**config.mk**
```make
export PLATFORM = asap7
export DESIGN_NAME = clk_div_multi_flat
export DESIGN_NICKNAME = d
export VERILOG_FILES = /design/src/rtl/clk_div_multi_if.sv /design/src/rtl/clk_div_multi.sv /design/src/flat_wrapper.sv
export SDC_FILE = /design/constraint.sdc
export NUM_CORES = 1
export LEC_CHECK = 0
export BUFFER_PORTS_ARGS = -buffer_cell BUFx4_ASAP7_75t_R
export CELL_PAD_IN_SITES_DETAIL_PLACEMENT = 0
export CELL_PAD_IN_SITES_GLOBAL_PLACEMENT = 1
export CORE_MARGIN = 2
export CORE_UTILIZATION = 50
export CORNER = BC
export DETAILED_ROUTE_END_ITERATION = 10
export HOLD_SLACK_MARGIN = 3.0
export PLACE_DENSITY = 0.81
export SYNTH_ARGS = -nofsm -noshare
export SYNTH_HDL_FRONTEND = slang
export SYNTH_SLANG_ARGS = --single-unit
```
**constraint.sdc**
```tcl
# times in ps, capacitances in fF
create_clock -name Clk -period 320 [get_ports Clk]
set_clock_uncertainty 15 [all_clocks]
set_input_delay 64 -clock Clk [delete_from_list [all_inputs] [get_ports Clk]]
set_output_delay 64 -clock Clk [all_outputs]
set_load 3 [all_outputs]
```
**src/rtl/clk_div_multi_if.sv**
```systemverilog
// Control/status bundle for clk_div_multi: run enables, divisor load port and per-channel outputs.
`timescale 1ns/1ps
interface clk_div_multi_if #(
  parameter int NUM_CH = 4,
  parameter int CNT_W  = 25
);
  localparam int CH_W = (NUM_CH > 1) ? $clog2(NUM_CH) : 1;

  logic [NUM_CH-1:0] En;
  logic              Sync;
  logic              Load;
  logic [CH_W-1:0]   Ch_sel;
  logic [CNT_W-1:0]  Div_val;
  logic [NUM_CH-1:0] Pend;
  logic [NUM_CH-1:0] Clk_out;
  logic [NUM_CH-1:0] Tick;

  modport master (
    output En, Sync, Load, Ch_sel, Div_val,
    input  Pend, Clk_out, Tick
  );

  modport slave (
    input  En, Sync, Load, Ch_sel, Div_val,
    output Pend, Clk_out, Tick
  );
endinterface

```
**src/rtl/clk_div_multi.sv**
```systemverilog
// Multi-channel programmable clock divider: 50% square wave plus rising-edge tick per channel,
// with shadowed divisors that only take effect at a terminal count, Sync or channel park.
`timescale 1ns/1ps
module clk_div_multi #(
  parameter int             NUM_CH   = 4,
  parameter int             CNT_W    = 25,
  parameter logic [CNT_W-1:0] DIV_INIT = 25'd249_999
) (
  input  logic             Clk,
  input  logic             Reset,
  clk_div_multi_if.slave   bus
);
  localparam int CH_W = (NUM_CH > 1) ? $clog2(NUM_CH) : 1;

  logic [CNT_W-1:0]  cnt_q    [NUM_CH];
  logic [CNT_W-1:0]  div_q    [NUM_CH];
  logic [CNT_W-1:0]  shadow_q [NUM_CH];
  logic [NUM_CH-1:0] pend_q;
  logic [NUM_CH-1:0] clk_q;
  logic [NUM_CH-1:0] tick_q;

  logic [NUM_CH-1:0] restart;
  logic [NUM_CH-1:0] term;
  logic [NUM_CH-1:0] hit;

  // Out-of-range Ch_sel never matches any channel index, so the write is dropped.
  always_comb begin
    restart = '0;
    term    = '0;
    hit     = '0;
    for (int unsigned i = 0; i < NUM_CH; i++) begin
      restart[i] = bus.Sync || !bus.En[i];
      term[i]    = (cnt_q[i] == div_q[i]);
      hit[i]     = bus.Load && (bus.Ch_sel == CH_W'(i));
    end
  end

  always_ff @(posedge Clk or negedge Reset) begin
    if (!Reset) begin
      pend_q <= '0;
      clk_q  <= '0;
      tick_q <= '0;
      for (int unsigned i = 0; i < NUM_CH; i++) begin
        cnt_q[i]    <= '0;
        div_q[i]    <= DIV_INIT;
        shadow_q[i] <= DIV_INIT;
      end
    end else begin
      for (int unsigned i = 0; i < NUM_CH; i++) begin
        if (restart[i]) begin
          cnt_q[i]  <= '0;
          clk_q[i]  <= 1'b0;
          tick_q[i] <= 1'b0;
        end else if (term[i]) begin
          cnt_q[i]  <= '0;
          clk_q[i]  <= ~clk_q[i];
          tick_q[i] <= ~clk_q[i];
        end else begin
          cnt_q[i]  <= cnt_q[i] + 1'b1;
          tick_q[i] <= 1'b0;
        end
        // Apply uses the old shadow; a coincident load overrides Pend so it waits for the next boundary.
        if ((restart[i] || term[i]) && pend_q[i]) begin
          div_q[i]  <= shadow_q[i];
          pend_q[i] <= 1'b0;
        end
        if (hit[i]) begin
          shadow_q[i] <= bus.Div_val;
          pend_q[i]   <= 1'b1;
        end
      end
    end
  end

  assign bus.Pend    = pend_q;
  assign bus.Clk_out = clk_q;
  assign bus.Tick    = tick_q;
endmodule
```
**src/flat_wrapper.sv**
```systemverilog
// flat-port wrapper written by rule: the top's interface ports become plain ports
module clk_div_multi_flat 
#(
  parameter int             NUM_CH   = 4,
  parameter int             CNT_W    = 25,
  parameter logic [CNT_W-1:0] DIV_INIT = 25'd249_999
)
  (Clk, Reset, bus_En, bus_Sync, bus_Load, bus_Ch_sel, bus_Div_val, bus_Pend, bus_Clk_out, bus_Tick);
  clk_div_multi_if #(.NUM_CH(NUM_CH), .CNT_W(CNT_W)) bus_i ();
  input  logic Clk;
  input  logic Reset;
  input wire logic [$bits(bus_i.En)-1:0] bus_En;
  input wire logic [$bits(bus_i.Sync)-1:0] bus_Sync;
  input wire logic [$bits(bus_i.Load)-1:0] bus_Load;
  input wire logic [$bits(bus_i.Ch_sel)-1:0] bus_Ch_sel;
  input wire logic [$bits(bus_i.Div_val)-1:0] bus_Div_val;
  output wire logic [$bits(bus_i.Pend)-1:0] bus_Pend;
  output wire logic [$bits(bus_i.Clk_out)-1:0] bus_Clk_out;
  output wire logic [$bits(bus_i.Tick)-1:0] bus_Tick;
  assign bus_i.En = bus_En;
  assign bus_i.Sync = bus_Sync;
  assign bus_i.Load = bus_Load;
  assign bus_i.Ch_sel = bus_Ch_sel;
  assign bus_i.Div_val = bus_Div_val;
  assign bus_Pend = bus_i.Pend;
  assign bus_Clk_out = bus_i.Clk_out;
  assign bus_Tick = bus_i.Tick;
  clk_div_multi #(.NUM_CH(NUM_CH), .CNT_W(CNT_W), .DIV_INIT(DIV_INIT)) u_core (.Clk(Clk), .Reset(Reset), .bus(bus_i));
endmodule
```
Yosys cells after proc, flatten, opt, wreduce, memory -nomap -nowiden

Index checks and enable logic that the tools add are counted.
W data, S select, Z words.

Add/subtract/negate cells: 4
Equality and inequality tests: 7
Multiplexer cells: 32
Bitwise gates (word level): 4
Reductions and logical operators: 29

Operator list:

| operator                | number |
|---|---|
| $mux W25                | 8 |
| $add A25 B1 Y25 const B | 4 |
| $eq A25 B25 Y1          | 4 |
| $mux W1                 | 24 |
| $reduce_bool A2 Y1      | 8 |
| $logic_and A1 B1 Y1     | 8 |
| $logic_or A1 B1 Y1      | 8 |
| $eq A2 B2 Y1 const B    | 2 |
| $logic_not A1 Y1        | 4 |
| $not A1 Y1              | 4 |
| $eq A2 B1 Y1 const B    | 1 |
| $logic_not A2 Y1        | 1 |

Flip-flop bits (word level): 312
Output and inout port bits: 12

Longest topological paths before layout

Gate-level depths: netlist of the first run.

Word-level depth: 6
Mapped depth: 9

Least setup slack after synthesis of the first run

OpenSTA, ideal clock, no wires.

Kind: reg-to-reg
Start point: register u_core.cnt_q[25] in the netlist's numbering
End point: register u_core.cnt_q[49] in the netlist's numbering
Library setup time: 14.6 ps
Data arrival time: 255.0 ps
Data required time: 290.4 ps
Slack: 35.4 ps
Stages on the path, launching flop included: 7
Buffers on the path: 0
Clock period less this slack: 284.6 ps
Path through: DFFASRHQNx1 -> OR5x1 -> OR4x1 -> OR4x2 -> OR5x1 -> XOR2x2 -> AND2x4

Cells in the longest elaborated chain, start to end: 3
Elaborated cells on any way between the ends: 4
Classes of those cells: 1 x add/sub; 1 x eq/ne; 2 x mux

RTL lines:

| item                                              | RTL line                                 | RTL |
|---|---|---|
| from (decl)                                       | clk_div_multi.sv:15                      | `logic [CNT_W-1:0] cnt_q [NUM_CH];` |
| from (signal, indexed assignment)                 | clk_div_multi.sv:59                      | `cnt_q[i] <= cnt_q[i] + 1'b1;` |
| $add A25 B1 Y25 or $eq A25 B25 Y1 (tied branches) | clk_div_multi.sv:59, clk_div_multi.sv:33 |  |
| $mux W25 (*)                                      | clk_div_multi.sv:54                      | `end else if (term[i]) begin` |
| $mux W25 (*)                                      | clk_div_multi.sv:50                      | `if (restart[i]) begin` |

Mark *: on every way between the ends. The rest lies on a longest branch, timed or not.
A chain may end at the register's enable or synchronous reset.

Worst setup path after layout of the first run

Start point: register u_core.cnt_q[50] in the netlist's numbering
End point: register u_core.div_q[50] in the netlist's numbering

Cells in the longest elaborated chain, start to end: 3

RTL lines:

| item                            | RTL line            | RTL |
|---|---|---|
| $eq A25 B25 Y1                  | clk_div_multi.sv:33 | `term[i] = (cnt_q[i] == div_q[i]);` |
| $logic_or A1 B1 Y1              | clk_div_multi.sv:63 | `if ((restart[i] \|\| term[i]) && pend_q[i]) begin` |
| $logic_and A1 B1 Y1             | clk_div_multi.sv:63 |  |
| to (signal, indexed assignment) | clk_div_multi.sv:64 | `div_q[i] <= shadow_q[i];` |
| to (decl)                       | clk_div_multi.sv:16 | `logic [CNT_W-1:0] div_q [NUM_CH];` |

Every way passes these cells.

==> impl_results.md, run 1 <==
* Pwr dens at 13,990 mW/mm^2
* Ys Warns at 1
* DR vias at 13,527
* Post-CTS setup buffer count at 0
* Period utilization at 92.43%
* Leakage at 114.7 nW
* Die Span X at 24.83 um
* Starting Density at 50.98%
* Clock share of power at 31.8%
* Max Cap Viol at 0
* Final net count at 1,734
* CP max stage delay at 58 ps
* Max Root-Sink Buffers at 3
* Crit start category: register
* CTS Sinks at 312
* Synth Cell Area at 216.9 sq um
* Via-per-instance ratio at 7.234
* Critical path's slowest cell: DFFASRHQNx1
* Cell area after layout at 248.6 sq um
* Worst Hold Launch: bus_En[3]
* Num CTS Buffers at 37
* Register area share after synthesis at 54.53%
* Logic pwr share at 22.0%
* Critical path cell sequence: XOR2x2 -> OR4x1 -> OR5x1 -> OR3x1 -> AO21x1 -> BUFx6f -> AOI22x1
* Post-DR wirelength/cell at 2.228 um
* CTS root buf: BUFx4
* Area share of the largest cell type after synthesis at 54.53%
* Crit Path Max Fanout at 25
* DRT antenna net count at 0
* Top_reg_cell synth: DFFASRHQNx1
* Core area at 425.5 sq um
* Post-synth top cells: 312 x DFFASRHQNx1, 109 x AO21x1, 102 x NOR2x1, 85 x AND3x1, 81 x XOR2x2
* Final setup viols at 0
* CTS tree: done
* Outcome: finished clean
* Post-DP HPWL at 2860 um
* First-pass GRT wire length at 6536 um
* Reg clk slew, reported paths at 11 ps
* Die area at 616.4 sq um
* Max Slew Vio Count at 0
* Psw at 0.001024 W
* Largest net degree at the start of global routing at 67
* RR Endpoint: u_core.div_q[50]
* Largest cells by area after synthesis: DFFASRHQNx1 55%, XOR2x2 6.0%, AO21x1 4.4%
* R2R setup slack at 24 ps
* IO Pins at 47
* Worst R2R Path Depth at 7
* Area growth syn-to-layout at 14.59%
* Slew @ Worst Pin at 178.9 ps
* Yosys top cell by area: DFFASRHQNx1
* Post-Route WL at 4166 um
* Rows at 76
* Inst Count DP at 1,783
* Syn Area/Cell at 0.1661 sq um
* DR iter-0 viols at 411
* Cells resized by post-CTS repair at 0
* Worst setup EP type: register
* Total GRT Usage at 8.092%
* Clock latency on the worst-skew pair at 75 ps
* Crit Reg-Reg Startpoint: u_core.cnt_q[50]
* Placement Cell Area at 238.4 sq um
* PortBufs at 46
* Asr flop ratio synth at 100.0%
* Worst Path Required at 363 ps
* # fillers at 2,168
* Final Hold Viols at 0
* Cell Count, Final, Fillers Out at 1,870
* Critical Path Start: u_core.cnt_q[50]
* WHS Endpoint: u_core.bus.Tick[3]
* Fmax at 3.381 GHz
* CP Class: reg2reg
* Seq pwr share at 46.2%
* Die height at 24.83 um
* Layout cell share with drive strength beyond 1 at 25.09%
* WP data arrival at 339 ps
* RSZ-0062 raised after global routing: false
* H-Tree Depth at 2
* Most common cell in the netlist: DFFASRHQNx1
* Vias in the first global route at 12,208
* Pre-Repair DR Iteration Count at 4
* Hold Path Cell Cnt at 3
* Grt ovf at 0
* Post-synth cell types at 36
* Gpl congestion at 0.5669
* FF+latch count, synth at 312
* Post-cts hold buffer count at 29
* Diodes inserted at 0
* Fin Setup TNS at 0 ps
* Drt drc at 0
* Post-Syn Instances at 1,306
* Post-layout min period at 295.8 ps
* Worst Hold Class: in2reg
* P_int at 0.002453 W
* Slew margin rel. at 44.11%
* Switching portion of total power at 29.46%
* Peak supply drop at 6.147 mV
power groups by stage:
stage / Sequential [W] / Combinational, W / Clock (W)
final: 0.00161 / 0.000764 / 0.00111
after global routing: 0.00162 / 0.000802 / 0.00117
after CTS: 0.00161 / 0.000764 / 0.00112
after detailed placement: 0.00163 / 0.000753 / 0
after global placement: 0.00163 / 0.000747 / 0
after floorplan: 0.00160 / 0.000650 / 0
per-stage QoR:
step / setup WS [ps] / power, W / hold slack (ps) / util [%]
detailed placement: 32.76 / 0.002385 / 24.24 / 56.04
global route: 21.06 / 0.003591 / 3.696 / 58.42
global placement: 33.97 / 0.002379 / 24.53 / 56.04
CTS: 30.31 / 0.003494 / 5.022 / 58.42
finish: 24.23 / 0.003478 / 9.322 / 58.42
floorplan: 35.41 / 0.002245 / 23.21 / -
metal layers:
| layer | routed length, um | track usage, % | vias to the layer above | share of wire, % |
|---|---|---|---|---|
| M7 | 0 | 0 | - | 0 |
| M6 | 0 | 0 | 0 | 0 |
| M5 | 86 | 1.434 | 0 | 2.1 |
| M4 | 406 | 2.193 | 78 | 9.7 |
| M3 | 2090 | 16.47 | 691 | 50 |
| M2 | 1582 | 19.46 | 7865 | 38 |
| M1 | - | - | 4893 | - |
critical path: cells and delay by family, from the launching register on:
family,cells,cell delay (ps)
xor+xnor,1,25
simple gates,3,96
buf+inv,1,20
flops,1,58
compound gates,2,46
worst max path at each step:
stage,slack [ps],endpoint
after floorplan,35,u_core.cnt_q[49]
after global placement,34,u_core.cnt_q[49]
after detailed placement,33,u_core.cnt_q[49]
after CTS,30,u_core.cnt_q[49]
after global routing,21,u_core.div_q[50]
final,24,u_core.div_q[50]
layout by cell type (no fill, tap or decap), types with 32 or more instances in the layout:
cell         instances
DFFASRHQNx1        312
TIEHIx1            312
AO21x1             109
NOR2x1             102
AND3x1              85
XOR2x2              81
NAND2x1             79
AND2x2              74
INVx1               73
AOI22x1             58
OA21x2              50
BUFx4               50
OR3x1               44
BUFx2               44
BUFx8               35
OR4x1               32
cells by family (layout without fill, tap and decap cells):
kind of cell	count (synthesis)	in the layout	synth area share [%]
simple gates	461	461	19.14
flops	312	312	54.53
compound gates	292	292	15.03
buf+inv	138	239	3.737
xor+xnor	102	102	7.549
other cells	1	312	0.02017
cell type report:
type / count / area, sq um / share of cell area, %
clock buffers: 55 / 7.786 / 3.132
well taps: 152 / 4.432 / 1.783
tie cells: 312 / 13.65 / 5.490
clock inverters: 3 / 0.2187 / 0.08799
inverters: 73 / 3.193 / 1.285
repair buffers: 108 / 10.53 / 4.235
multi-input cells: 855 / 90.48 / 36.40
flip-flops and latches: 312 / 118.3 / 47.58
state kept, by name, summed over array words and instances, names as in the netlist:
register,flops
u_core.div_q,100
u_core.bus.Pend,4
u_core.bus.Tick,4
u_core.cnt_q,100
u_core.bus.Clk_out,4
u_core.shadow_q,100
No activity file was read; power rests on OpenSTA's default activity.
==> run 2, diff against run 1 <==
GPL_TIMING_DRIVEN = 0   (was unset)
==> run 2 against run 1 <==
Compared with the run above:
- global-route usage up 0.36 points
- sequential share of layout area down 0.70 points
- clock-buffer cell count up 10
- design area up 1.5%
- core utilization up 0.88 points
- fmax down 2.3%
- final cell count up 2.2%
- wire length up 3.9%
- die area unchanged
- first-iteration DRC count down 1.2%
- critical path depth down 1
==> impl_results.md, run 2 (synthesized netlist as in run 1, its figures left out) <==
* Drt drc at 0
* Psw at 0.001043 W
* Peak supply drop at 6.602 mV
* CTS root buf: BUFx4
* Clock latency on the worst-skew pair at 74 ps
* P_int at 0.002602 W
* Critical path's slowest cell: DFFASRHQNx1
* First-pass GRT wire length at 6799 um
* Period utilization at 94.58%
* Layout cell share with drive strength beyond 1 at 26.88%
* Die Span X at 24.83 um
* Seq pwr share at 44.1%
* Leakage at 117.2 nW
* Switching portion of total power at 28.60%
* Post-DP HPWL at 3058 um
* Grt ovf at 0
* Worst R2R Path Depth at 6
* Logic pwr share at 21.2%
* RSZ-0062 raised after global routing: false
* Max Cap Viol at 0
* Final Util at 59.29%
* Die height at 24.83 um
* WHS Endpoint: u_core.bus.Tick[0]
* CP max stage delay at 59 ps
* Slew margin rel. at 22.93%
* Fmax at 3.304 GHz
* Worst Hold Class: in2reg
* Cell area after layout at 252.3 sq um
* Crit Path Max Fanout at 6
* DRT antenna net count at 0
* Gpl congestion at 0.5717
* Num CTS Buffers at 38
* CP bufs+invs at 0
* Clock share of power at 34.7%
* Cell mode on critical path: OR5x1
* CTS Sinks at 312
* PortBufs at 46
* CP delay by family, top: simple AND/OR/NAND/NOR gates
* Outcome: finished clean
* Die area at 616.4 sq um
* Slew @ Worst Pin at 246.6 ps
* Worst Hold Launch: bus_En[0]
* H-Tree Depth at 2
* DR iter-0 viols at 406
* DR vias at 13,809
* Crit start category: register
* Pwr dens at 14,450 mW/mm^2
* Post-CTS setup buffer count at 0
* Reg clk slew, reported paths at 12 ps
* Final Hold Viols at 0
* Total GRT Usage at 8.456%
* Largest net degree at the start of global routing at 114
* Core area at 425.5 sq um
* Worst setup EP type: register
* Fin Setup TNS at 0 ps
* Crit Reg-Reg Startpoint: u_core.cnt_q[25]
* Post-layout min period at 302.7 ps
* Post-Route WL at 4327 um
* Max Root-Sink Buffers at 3
* Most frequent cells in the layout: 312 x DFFASRHQNx1, 312 x TIEHIx1, 109 x AO21x1
* CTS tree: done
* Hold Path Cell Cnt at 3
* Vias in the first global route at 12,618
* Via-per-instance ratio at 7.222
* Post-DR wirelength/cell at 2.263 um
* Diodes inserted at 0
* Pre-Repair DR Iteration Count at 4
* R2R setup slack at 17 ps
* Worst path depth at 6
* Final net count at 1,770
* WHS at 9.520 ps
* Rows at 76
* Placement Cell Area at 240.5 sq um
* CP Class: reg2reg
* WP data arrival at 348 ps
* IO Pins at 47
* RR Endpoint: u_core.cnt_q[49]
* Starting Density at 50.98%
* Max Slew Vio Count at 0
* Top flop regs: u_core.cnt_q: 100 flops, u_core.div_q: 100 flops, u_core.shadow_q: 100 flops
* Area growth syn-to-layout at 16.31%
* Critical path cell sequence: OR5x1 -> OR4x1 -> OR4x2 -> OR5x1 -> XOR2x2 -> AND2x4
* Worst Path Required at 365 ps
* Final setup viols at 0
run 2: cell types whose count changed in the layout (fill, tap and decap cells not counted), sizes merged:
cell | before | now
BUF | 163 | 208
INV | 76 | 73
run 2: what timing repair did:
item | 4_1_cts | 5_1_grt
endpoints found under the hold margin | 168 | 2
resized for setup | 0 | 0
hold buffers | 29 | 1
run 2: through the flow:
stage | total power (W) | setup slack, ps | instances
after global placement | 0.002391 | -115.1 | 1815
after detailed placement | 0.002392 | 21.63 | 1817
after global routing | 0.003758 | 12.57 | 1912
final | 0.003645 | 17.33 | 1912
after CTS | 0.003658 | 20.10 | 1911
after floorplan | 0.002245 | 35.41 | 1617
run 2: worst max path at each step:
stage                startpoint                to  slack [ps]
4_1_cts        u_core.cnt_q[25]  u_core.cnt_q[49]          20
5_1_grt        u_core.cnt_q[25]  u_core.cnt_q[49]          13
3_3_place_gp              Reset  u_core.div_q[32]        -115
3_5_place_dp   u_core.cnt_q[25]  u_core.cnt_q[49]          22
2_1_floorplan  u_core.cnt_q[25]  u_core.cnt_q[49]          35
6_report       u_core.cnt_q[25]  u_core.cnt_q[49]          17
run 2: worst register-to-register path, stage by stage, from the launching register on:
cell	delay [ps]
DFFASRHQNx1	59
OR5x1	49
OR4x1	40
OR4x2	44
OR5x1	41
XOR2x2	28
AND2x4	13
run 2: power groups by stage:
stage	registers, W	clock network (W)	logic [W]
after CTS	0.00161	0.00128	0.000771
after floorplan	0.00160	0	0.000650
final	0.00161	0.00126	0.000772
after global routing	0.00162	0.00133	0.000810
after detailed placement	0.00163	0	0.000759
after global placement	0.00164	0	0.000748
run 2: area by class of cell:
type | count | area, sq um
Inverter | 73 | 3.193
Tie cell | 312 | 13.65
Multi-Input combinational cell | 855 | 90.48
Sequential cell | 312 | 118.3
Buffer | 65 | 4.913
Fill cell | 2256 | 173.2
Clock buffer | 65 | 9.637
Tap cell | 152 | 4.432
Timing Repair Buffer | 78 | 7.713
run 2: per-layer routing:
layer  vias to the layer above  routed length [um]  GRT usage (%)
M1                        4970                   -              -
M2                        8040                1653          20.80
M3                         720                2124          16.86
M4                          79                 440          2.031
M5                           0                 109          1.743
M6                           0                   0              0
M7                           -                   0              0
==> run 3, diff against run 2 <==
CORE_UTILIZATION = 52   (was 50)
CTS_BUF_LIST = BUFx2_ASAP7_75t_R   (was unset)
PLACE_DENSITY = 0.83   (was 0.81)
==> run 3 against run 2 <==
Compared with the run above:
- first-iteration DRC count grew 5.9%
- sequential cell count is the same
- core utilization grew 1.8 points
- register-to-register slack is essentially flat
- fmax shrank 0.21%
- non-clock buffer count grew 38
- worst setup slack lost 0.65 ps
- wire length grew 2.1%
- critical path depth is the same
- largest power group unchanged
==> impl_results.md, run 3 (synthesized netlist as in run 1, its figures left out) <==
* Outcome: finished clean
* Worst setup EP type: register
* Starting Density at 52.62%
* Post-DP HPWL at 3019 um
* Area of the multi-input gates at 90.48 sq um
* Final Hold Viols at 0
* Peak supply drop at 3.532 mV
* Psw at 0.001066 W
* Slew @ Worst Pin at 237.4 ps
* # fillers at 2,179
* Core area at 412.3 sq um
* Largest net degree at the start of global routing at 105
* Die height at 24.42 um
* Clock share of power at 26.6%
* Cell area after layout at 252.0 sq um
* Final Util at 61.14%
* Die area at 596.5 sq um
* Grt ovf at 0
* Storage element area at 118.3 sq um
* Pwr dens at 12,880 mW/mm^2
* IO Pins at 47
* Worst Hold Class: in2reg
* Area growth syn-to-layout at 16.19%
* Crit start category: register
* Max Root-Sink Buffers at 3
* CTS root buf: BUFx2
* DR vias at 14,149
* Most frequent cells in the layout: 312 x DFFASRHQNx1, 312 x TIEHIx1, 200 x BUFx2
* PortBufs at 46
* Via-per-instance ratio at 7.168
* Post-layout min period at 303.3 ps
* Layout cell share with drive strength beyond 1 at 29.44%
* First-pass GRT wire length at 6834 um
* Worst Path Required at 368 ps
* Period utilization at 94.79%
* Pre-Repair DR Iteration Count at 3
* Slew margin rel. at 25.82%
* Diodes inserted at 0
* R2R setup slack at 17 ps
* Max Cap Viol at 0
* Setup WS post-layout at 16.68 ps
* Placement Cell Area at 240.7 sq um
* P_int at 0.002180 W
* Switching portion of total power at 32.85%
* Pre-CTS worst setup slack at 20.02 ps
* WP data arrival at 352 ps
* Num CTS Buffers at 53
* Logic pwr share at 24.2%
* Clock latency on the worst-skew pair at 78 ps
* DR iter-0 viols at 430
* CP Class: reg2reg
* Drt drc at 0
* DRT antenna net count at 0
* Leakage at 114.9 nW
* Post-DR wirelength/cell at 2.238 um
* Final setup viols at 0
* Gpl congestion at 0.5672
* Post-Route WL at 4418 um
* Crit Path Max Fanout at 6
* Vias in the first global route at 12,724
* Rows at 75
* Total GRT Usage at 8.854%
* Fmax at 3.297 GHz
* H-Tree Depth at 2
* RSZ-0062 raised after global routing: false
* Top flop regs: u_core.cnt_q: 100 flops, u_core.div_q: 100 flops, u_core.shadow_q: 100 flops
* Die Span X at 24.42 um
* Final net count at 1,823
* CTS tree: done
* CTS Sinks at 312
* Max Slew Vio Count at 0
* Reg clk slew, reported paths at 18 ps
* Seq pwr share at 49.3%
* Post-CTS setup buffer count at 0
## run 3: worst paths after layout
check,startpoint,endpoint,depth (start not counted)
worst max-delay path,u_core.cnt_q[25],u_core.cnt_q[49],6
max in group asynchronous,Reset,u_core.div_q[17],5
min in group asynchronous,Reset,u_core.cnt_q[26],5
worst max register to register,u_core.cnt_q[25],u_core.cnt_q[49],6
worst min register to register,u_core.shadow_q[4],u_core.div_q[4],1
worst min-delay path,bus_En[3],u_core.bus.Clk_out[3],4
## run 3: metrics by stage
| stage | setup TNS (ps) | total power, W | hold slack, ps | instances |
|---|---|---|---|---|
| 4_1_cts | 0 | 0.003254 | 4.217 | 1972 |
| 5_1_grt | 0 | 0.003359 | 3.597 | 1974 |
| 3_3_place_gp | -7614 | 0.002389 | 24.66 | 1813 |
| 6_report | 0 | 0.003247 | 13.22 | 1974 |
| 3_5_place_dp | 0 | 0.002391 | 24.70 | 1816 |
| 2_1_floorplan | 0 | 0.002245 | 23.21 | 1617 |
## run 3: repair_timing
| item | CTS | global route |
|---|---|---|
| hold buffers | 65 | 2 |
| hold endpoints to repair | 163 | 3 |
| gates resized for setup | 0 | 0 |
| endpoints found under the setup margin | 0 | 0 |
## run 3: layer usage
layer | GRT usage, % | part of all wire (%) | wire length (um)
M3 | 17.48 | 49 | 2146
M7 | 0 | 0 | 0
M2 | 21.84 | 36 | 1607
M5 | 1.836 | 2.3 | 102
M4 | 2.342 | 13 | 562
M6 | 0 | 0 | 0
## run 3: area by class of cell
type	count	share of cell area, %
sequential	312	46.93
timing repair buffer	116	4.258
tie	312	5.415
multi-input combinational	855	35.90
buffer	65	1.950
inverter	73	1.267
clock buffer	76	2.198
clock inverter	15	0.3471
tap	150	1.736
## run 3: worst max-delay path, cell delays in order (launching register included)
cell and delay (ps):
DFFASRHQNx1 61, OR5x1 48, OR4x1 40, OR4x2 43
OR5x1 40, XOR2x2 28, AND2x4 13
## run 3: power groups by stage
stage	sequential, W	clock [W]	combinational (W)
floorplan	0.00160	0	0.000650
global placement	0.00164	0	0.000747
detailed placement	0.00163	0	0.000759
CTS	0.00160	0.000872	0.000782
global route	0.00161	0.000926	0.000821
finish	0.00160	0.000863	0.000784
